===== src/rtl/pc_unit_if.sv =====
// pc_unit_if: fetch/decode-side signal bundle of the program-counter unit
interface pc_unit_if;
    logic        imem_ready;
    logic [31:0] instr;
    logic [31:0] rs_data;
    logic        alu_zero;
    logic        Branch;
    logic [1:0]  Jump;
    logic        Exception;
    logic        irq_in;
    logic [31:0] pc;
    logic [31:0] pc_plus4;
    logic [5:0]  opCode;
    logic [5:0]  funct;
    logic        pc31;
    logic        irq;
    logic        irq_ack;
    logic        cause;
    logic        commit;

    modport master (
        output imem_ready, instr, rs_data, alu_zero, Branch, Jump, Exception, irq_in,
        input  pc, pc_plus4, opCode, funct, pc31, irq, irq_ack, cause, commit
    );

    modport slave (
        input  imem_ready, instr, rs_data, alu_zero, Branch, Jump, Exception, irq_in,
        output pc, pc_plus4, opCode, funct, pc31, irq, irq_ack, cause, commit
    );
endinterface


===== src/rtl/pc_unit.sv =====
// pc_unit: program counter, next-PC selection, interrupt sync/latch and fetch stall
module pc_unit #(
    parameter logic [31:0] RESET_PC = 32'h0000_0000,
    parameter logic [31:0] IRQ_VEC  = 32'h8000_0080,
    parameter logic [31:0] EXC_VEC  = 32'h8000_0000
) (
    input logic     clk,
    input logic     reset,
    pc_unit_if.slave bus
);
    logic [31:0] pc_q, pc_d, pc_plus4, j_tgt, br_tgt;
    logic        s1_q, s2_q, s3_q;
    logic        pend_q, pend_d;
    logic        cause_q, cause_d;
    logic        take, br_taken;

    assign pc_plus4 = pc_q + 32'd4;
    assign j_tgt    = {pc_plus4[31:28], bus.instr[25:0], 2'b00};
    assign br_tgt   = pc_plus4 + {{14{bus.instr[15]}}, bus.instr[15:0], 2'b00};
    assign br_taken = bus.instr[26] ? ~bus.alu_zero : bus.alu_zero;
    // Interrupts are masked in kernel space (pc[31]) and during stalls
    assign take     = bus.imem_ready & pend_q & ~pc_q[31] & ~reset;

    // Next-PC priority: interrupt, exception, jr, j/jal, taken branch, sequential
    always_comb begin
        pc_d    = pc_q;
        cause_d = cause_q;
        if (bus.imem_ready) begin
            pc_d    = take                 ? IRQ_VEC :
                      bus.Exception        ? EXC_VEC :
                      bus.Jump == 2'b11    ? bus.rs_data :
                      bus.Jump == 2'b10    ? j_tgt :
                      (bus.Jump == 2'b01 && bus.Branch && br_taken) ? br_tgt : pc_plus4;
            cause_d = take ? 1'b1 : bus.Exception ? 1'b0 : cause_q;
        end
        pend_d = (s2_q & ~s3_q) | (pend_q & ~take);
    end

    // Architectural state, interrupt synchronizer and edge-detect flop
    always_ff @(posedge clk) begin
        if (reset) begin
            pc_q    <= RESET_PC;
            s1_q    <= 1'b0;
            s2_q    <= 1'b0;
            s3_q    <= 1'b0;
            pend_q  <= 1'b0;
            cause_q <= 1'b0;
        end else begin
            pc_q    <= pc_d;
            s1_q    <= bus.irq_in;
            s2_q    <= s1_q;
            s3_q    <= s2_q;
            pend_q  <= pend_d;
            cause_q <= cause_d;
        end
    end

    assign bus.pc       = pc_q;
    assign bus.pc_plus4 = pc_plus4;
    assign bus.opCode   = bus.instr[31:26];
    assign bus.funct    = bus.instr[5:0];
    assign bus.pc31     = pc_q[31];
    assign bus.irq      = pend_q;
    assign bus.irq_ack  = take;
    assign bus.cause    = cause_q;
    assign bus.commit   = bus.imem_ready & ~reset;
endmodule


===== src/flat_wrapper.sv =====
// flat-port wrapper written by rule: the top's interface ports become plain ports
module pc_unit_flat 
#(
    parameter logic [31:0] RESET_PC = 32'h0000_0000,
    parameter logic [31:0] IRQ_VEC  = 32'h8000_0080,
    parameter logic [31:0] EXC_VEC  = 32'h8000_0000
)
  (clk, reset, bus_imem_ready, bus_instr, bus_rs_data, bus_alu_zero, bus_Branch, bus_Jump, bus_Exception, bus_irq_in, bus_pc, bus_pc_plus4, bus_opCode, bus_funct, bus_pc31, bus_irq, bus_irq_ack, bus_cause, bus_commit);
  pc_unit_if bus_i ();
  input logic clk;
  input logic reset;
  input wire logic [$bits(bus_i.imem_ready)-1:0] bus_imem_ready;
  input wire logic [$bits(bus_i.instr)-1:0] bus_instr;
  input wire logic [$bits(bus_i.rs_data)-1:0] bus_rs_data;
  input wire logic [$bits(bus_i.alu_zero)-1:0] bus_alu_zero;
  input wire logic [$bits(bus_i.Branch)-1:0] bus_Branch;
  input wire logic [$bits(bus_i.Jump)-1:0] bus_Jump;
  input wire logic [$bits(bus_i.Exception)-1:0] bus_Exception;
  input wire logic [$bits(bus_i.irq_in)-1:0] bus_irq_in;
  output wire logic [$bits(bus_i.pc)-1:0] bus_pc;
  output wire logic [$bits(bus_i.pc_plus4)-1:0] bus_pc_plus4;
  output wire logic [$bits(bus_i.opCode)-1:0] bus_opCode;
  output wire logic [$bits(bus_i.funct)-1:0] bus_funct;
  output wire logic [$bits(bus_i.pc31)-1:0] bus_pc31;
  output wire logic [$bits(bus_i.irq)-1:0] bus_irq;
  output wire logic [$bits(bus_i.irq_ack)-1:0] bus_irq_ack;
  output wire logic [$bits(bus_i.cause)-1:0] bus_cause;
  output wire logic [$bits(bus_i.commit)-1:0] bus_commit;
  assign bus_i.imem_ready = bus_imem_ready;
  assign bus_i.instr = bus_instr;
  assign bus_i.rs_data = bus_rs_data;
  assign bus_i.alu_zero = bus_alu_zero;
  assign bus_i.Branch = bus_Branch;
  assign bus_i.Jump = bus_Jump;
  assign bus_i.Exception = bus_Exception;
  assign bus_i.irq_in = bus_irq_in;
  assign bus_pc = bus_i.pc;
  assign bus_pc_plus4 = bus_i.pc_plus4;
  assign bus_opCode = bus_i.opCode;
  assign bus_funct = bus_i.funct;
  assign bus_pc31 = bus_i.pc31;
  assign bus_irq = bus_i.irq;
  assign bus_irq_ack = bus_i.irq_ack;
  assign bus_cause = bus_i.cause;
  assign bus_commit = bus_i.commit;
  pc_unit #(.RESET_PC(RESET_PC), .IRQ_VEC(IRQ_VEC), .EXC_VEC(EXC_VEC)) u_core (.clk(clk), .reset(reset), .bus(bus_i));
endmodule

===== config.mk =====
export PLATFORM = ihp-sg13g2
export DESIGN_NAME = pc_unit_flat
export DESIGN_NICKNAME = d
export VERILOG_FILES = /design/src/rtl/pc_unit_if.sv /design/src/rtl/pc_unit.sv /design/src/flat_wrapper.sv
export SDC_FILE = /design/constraint.sdc
export NUM_CORES = 1
export LEC_CHECK = 0
export BUFFER_PORTS_ARGS = -buffer_cell sg13g2_buf_2
export CORE_MARGIN = 24
export CORE_UTILIZATION = 40
export CTS_BUF_LIST = sg13g2_buf_4
export DETAILED_ROUTE_END_ITERATION = 8
export GPL_TIMING_DRIVEN = 0
export SLEW_MARGIN = 40
export SYNTH_ARGS = -nofsm -noshare
export SYNTH_HDL_FRONTEND = slang
export SYNTH_SLANG_ARGS = --single-unit

===== constraint.sdc =====
create_clock -name clk -period 2.6 [get_ports clk]
set_input_delay 0.26 -clock clk [delete_from_list [all_inputs] [get_ports clk]]
set_output_delay 0.26 -clock clk [all_outputs]
set_load 0.02 [all_outputs]

==> results of run 1 <==
[synthesized netlist by cell type, types with 19 or more instances]
cell type   n  area, um2
a21oi_1    51      462.7
a22oi_1    23      249.5
and2_1     19      172.4
buf_1      63      457.2
dfrbpq_1   37       1813
inv_1      41      223.2
mux2_1     19      344.7
nand2_1    95      689.5
nand3_1    38      344.7
nor2_1     61      442.7
nor3_1     31      281.2
nor4_1     19      206.8
o21ai_1    74      671.3
xnor2_1    37      537.1
[what timing repair did]
| item | CTS | global route |
|---|---|---|
| gates cloned | 0 | 0 |
| endpoints found under the hold margin | 0 | 0 |
| resized for setup | 16 | 16 |
| setup endpoints to repair | 31 | 28 |
| pin swaps | 11 | 37 |
| setup buffers | 8 | 35 |
[layout make-up]
class	instances	area [um2]	area share, %
Inverter	41	223.2	1.930
Clock buffer	9	130.6	1.130
Multi-Input combinational cell	607	6321	54.68
Timing Repair Buffer	214	1927	16.67
Clock inverter	3	16.33	0.1412
Tie cell	37	268.5	2.323
Buffer	88	860.0	7.439
Sequential cell	37	1814	15.69
[critical path, cell delays in order (launching register included)]
cell and delay (ns):
dfrbpq_1 0.27, nand3_1 0.12, buf_2 0.12, buf_4 0.11
or4_1 0.23, buf_8 0.10, o21ai_1 0.12, a21oi_2 0.09
nor4_2 0.17, o21ai_1 0.09, a21o_1 0.14, buf_8 0.09
a21oi_2 0.08, buf_8 0.10, buf_16 0.07, mux2_1 0.16
buf_1 0.08, a21o_1 0.12, a21o_1 0.11
[path summary, 6_finish.rpt]
check	start	endpoint	slack, ns
worst max-delay path	u_core.bus.pc[7]	u_core.bus.pc[28]	0.13
worst min-delay path	bus_irq_in	u_core.s1_q	0.17
worst max register to register	u_core.bus.pc[7]	u_core.bus.pc[28]	0.13
worst min register to register	u_core.s1_q	u_core.s2_q	0.26
[sequential cells by signal, indices dropped and copies added (netlist names)]
signal and count:
u_core.bus.pc 32, u_core.s3_q 1, u_core.bus.irq 1, u_core.s1_q 1, u_core.s2_q 1, u_core.bus.cause 1
[metal layers]
layer / track usage (%) / vias up
Metal1: - / 3206
Metal2: 23.39 / 2925
Metal3: 15.65 / 271
Metal4: 0.2247 / 5
Metal5: 0 / -
[cells by family after synthesis]
group | share of synthesized area (%)
AOI/OAI and AO/OA | 19.56
muxes | 5.007
other | 0.07917
DFF | 19.77
buffers and inverters | 12.09
xor gates and xnor gates | 7.442
and+or+nand+nor | 36.04
[report_power, final]
group	total, mW	switching (mW)	internal [mW]
Sequential	0.807	0.0128	0.794
Combinational	0.431	0.258	0.172
Clock	0.300	0.169	0.131
Total	1.54	0.440	1.10
==> metrics.txt, run 1 <==
overall die area=39,760 um2; Max Used Layer=Metal5; 1st-iter DRT viols=506; Total Neg Setup Slack=0 ns; clock skew=0.01594 ns; CTS tree=done; largest net degree at the start of global routing=9; final setup margin=0.1274 ns; layout net count=1,108; share of layout cells above drive strength 1=19.69%; Min Clock Period, post-route=2.473 ns; Vias/cell=6.184; placed cell areas=10,920 um2; Arr. time, crit path=2.61 ns; Metal3 wire length=13.55 mm; Final Cell Area=11,560 um2; Core ar.=22,290 um2; hold-critical path depth=2; Post-CTS Hold Buffers=0; Setup Viol. Count Final=0; Synth Flop Type=dfrbpq_1; total power=1.537 mW; Final Hold Vio Count=0; hold slack=0.1656 ns; root buf cell=buf_4; worst-skew pair later-pin latency=0.26 ns; slew margin rel.=78.06%; drt total wl=29.65 mm; first drt pass iteration count=5; hpwl dp=24.03 mm; I/O Buffers=137; WL Metal2=14.31 mm; Hold WC Path Type=in2reg; Max Clk Rate=0.4044 GHz; r2r worst-path depth=18; Die H=199.4 um; chip width=199.4 um; clock slew at reported path FFs=0.05 ns; Metal4 Wirelength=1.772 mm; status=finished, final reports clean; Syn Std Cell Area=9168 um2; initial antenna violation count=0; Top-Level Pins=154; H-tree levels=3; fin crit share=95.10%; Core Rows=39; leading cell type in the layout, fill and taps excluded=buf_2; IR drop worst, VDD=3.694 mV; ant diodes=0; starting density of the core=41.13%; Crit Path Class=reg2reg; Setup WS pre-CTS=-0.4422 ns; Post-route DRC=0; mean area per synthesized cell=11.80 um2; Max FO, Critical Path=8; WL per Instance=28.62 um; grt ovf=0; crit path launch type=flip-flop; Power Density=133.0 nW/um2; Post-DRT Antenna Nets=0; global placer's final weighted congestion=0.5615; Critical Path End Type=flip-flop; # Taps=0; max-fanout violation count=0; Placed Instances=984; post-synth cell types=38; final cell count without fillers=1,036; area grow syn2layout=26.10%; number of synthesized register bits=37; Worst Tran Pin Value=0.5502 ns; vias post-DR=6,407; vias in the first global route=6,017; most frequent cells in the layout=buf_2, buf_1, nand2_1; Synth Warn #=1; CTS sink cnt=37; post-layout util=51.87%; sequential cell area fraction in the yosys report=19.77%; max-cap violation count=0; pins over their slew limit=0; Num CTS Buffers=9; Leakage=711.0 nW; All-Layer GR Usage=9.611%; CP Data Required Time=2.74 ns; first-pass GRT wire length=42.49 mm; fillers=1,423; Max clock buf depth=2; Post-Synthesis Cells=777
Power figures use the tool's default switching activity.
==> run 2, diff against run 1 <==
- BUFFER_PORTS_ARGS: -buffer_cell sg13g2_buf_2 -> -buffer_cell sg13g2_buf_4
==> metrics.txt, run 2 (synthesis results as in run 1) <==
status=finished, final reports clean; Max FO, Critical Path=8; worst-skew pair later-pin latency=0.25 ns; area grow syn2layout=34.77%; Arr. time, crit path=2.58 ns; delay-heaviest family, CP=compound AO/OA/AOI/OAI gates; Core ar.=22,290 um2; Die H=199.4 um; All-Layer GR Usage=9.932%; fillers=1,374; largest net degree at the start of global routing=9; ant diodes=0; layout net count=1,118; max-fanout violation count=0; chip width=199.4 um; drt total wl=30.26 mm; share of layout cells above drive strength 1=19.98%; global placer's final weighted congestion=0.5593; Crit Path Class=reg2reg; Total Neg Setup Slack=0 ns; Post-CTS Hold Buffers=0; CP Data Required Time=2.72 ns; Worst Path Buf+Inv=8; CP most frequent cell=buf_1; Leakage=679.2 nW; pins over their slew limit=0; Vias/cell=6.154; WL per Instance=28.93 um; total power=1.576 mW; hpwl dp=24.19 mm; I/O Buffers=137; # Taps=0; Post-route DRC=0; slew margin rel.=79.89%; WL Metal2=14.94 mm; Top-Level Pins=154; Max Clk Rate=0.4054 GHz; Setup Viol. Count Final=0; H-tree levels=3; Num CTS Buffers=9; IR drop worst, VDD=3.672 mV; clock skew=0.006423 ns; root buf cell=buf_4; crit path launch type=flip-flop; max-cap violation count=0; grt ovf=0; Power Density=127.5 nW/um2; CP cell instances=buf_8, buf_1, o21ai_1, a21o_1, o21ai_1, and4_2, nand3_1, buf_2, buf_1, buf_1, buf_1, nand4_1, a221oi_1, buf_2, buf_1, nor3_1, nand3b_1, xnor2_1, o21ai_1; fin crit share=94.88%; overall die area=39,760 um2; vias in the first global route=6,265; Metal3 wire length=13.52 mm; Final Hold Vio Count=0; Slowest cell on crit path=a221oi_1; max reg flops=32; starting density of the core=41.13%; Worst Tran Pin Value=0.5043 ns; Core Rows=39; RSZ-0062 raised after global routing=yes; CTS tree=done; Post-DRT Antenna Nets=0; clock slew at reported path FFs=0.05 ns; 1st-iter DRT viols=394; initial antenna violation count=0; Metal4 Wirelength=1.771 mm; Critical Path End Type=flip-flop; CTS sink cnt=37; leading cell type in the layout, fill and taps excluded=buf_4; Hold WC Path Type=in2reg; first-pass GRT wire length=44.09 mm; slowest stage delay, CP=0.23 ns; most frequent cells in the layout=buf_4, buf_1, nand2_1; Min Clock Period, post-route=2.467 ns; Max clock buf depth=2; first drt pass iteration count=5; vias post-DR=6,437
==> run 2: stage by stage <==
| stage | setup WS [ns] | std cells | hold slack [ns] | utilization (%) | area (um2) |
|---|---|---|---|---|---|
| 2_1_floorplan | 0.2921 | 813 | 0.2464 | - | 9429 |
| 3_3_place_gp | 0.04009 | 950 | 0.2524 | 51.23 | 11420 |
| 3_5_place_dp | -0.4528 | 984 | 0.2515 | 52.33 | 11660 |
| 4_1_cts | 0.01435 | 1023 | 0.1376 | 54.22 | 12090 |
| 5_1_grt | -0.04108 | 1046 | 0.1204 | 55.43 | 12360 |
| 6_report | 0.1332 | 1046 | 0.1593 | 55.43 | 12360 |
==> run 2: power breakdown <==
part           internal [mW]  switching [mW]
clock                  0.131           0.163
combinational          0.212           0.261
sequential             0.795          0.0137
total                   1.14           0.437
==> run 2: path summary, 6_finish.rpt <==
check | start | endpoint | slack (ns) | cells after the start
setup / recovery | u_core.bus.pc[2] | u_core.bus.pc[13] | 0.13 | 19
hold / removal | bus_irq_in | u_core.s1_q | 0.16 | 2
setup reg to reg | u_core.bus.pc[2] | u_core.bus.pc[13] | 0.13 | 19
hold reg to reg | u_core.s1_q | u_core.s2_q | 0.26 | 1
==> run 2: metal layers <==
metal,GRT usage [%],share of wire (%)
Metal2,23.80,49
Metal3,16.11,45
Metal4,0.6740,5.9
Metal5,0,0.079
==> run 2: area by class of cell <==
cell class                 count  area [um2]  share of cell area, %
inverter                      41       223.2                  1.806
tie                           37       268.5                  2.173
multi-input combinational    607        6318                  51.13
timing repair buffer         226        2752                  22.28
sequential                    37        1820                  14.73
buffer                        86       827.4                  6.696
clock buffer                   9       130.6                  1.057
clock inverter                 3       16.33                 0.1322
==> run 2: worst register-to-register path, stage by stage, from the launching register on <==
cell and delay [ns]:
dfrbpq_2 0.20, buf_8 0.08, buf_1 0.07, o21ai_1 0.19, a21o_1 0.17, o21ai_1 0.08, and4_2 0.13, nand3_1 0.06
buf_2 0.08, buf_1 0.07, buf_1 0.07, buf_1 0.07, nand4_1 0.20, a221oi_1 0.23, buf_2 0.17, buf_1 0.09
nor3_1 0.04, nand3b_1 0.14, xnor2_1 0.11, o21ai_1 0.08
==> run 2: timing repair <==
action                                  in CTS  in global routing
endpoints found under the setup margin      31                 31
setup buffers                               28                 31
pin swaps                                   11                 39
resized for setup                           16                 22
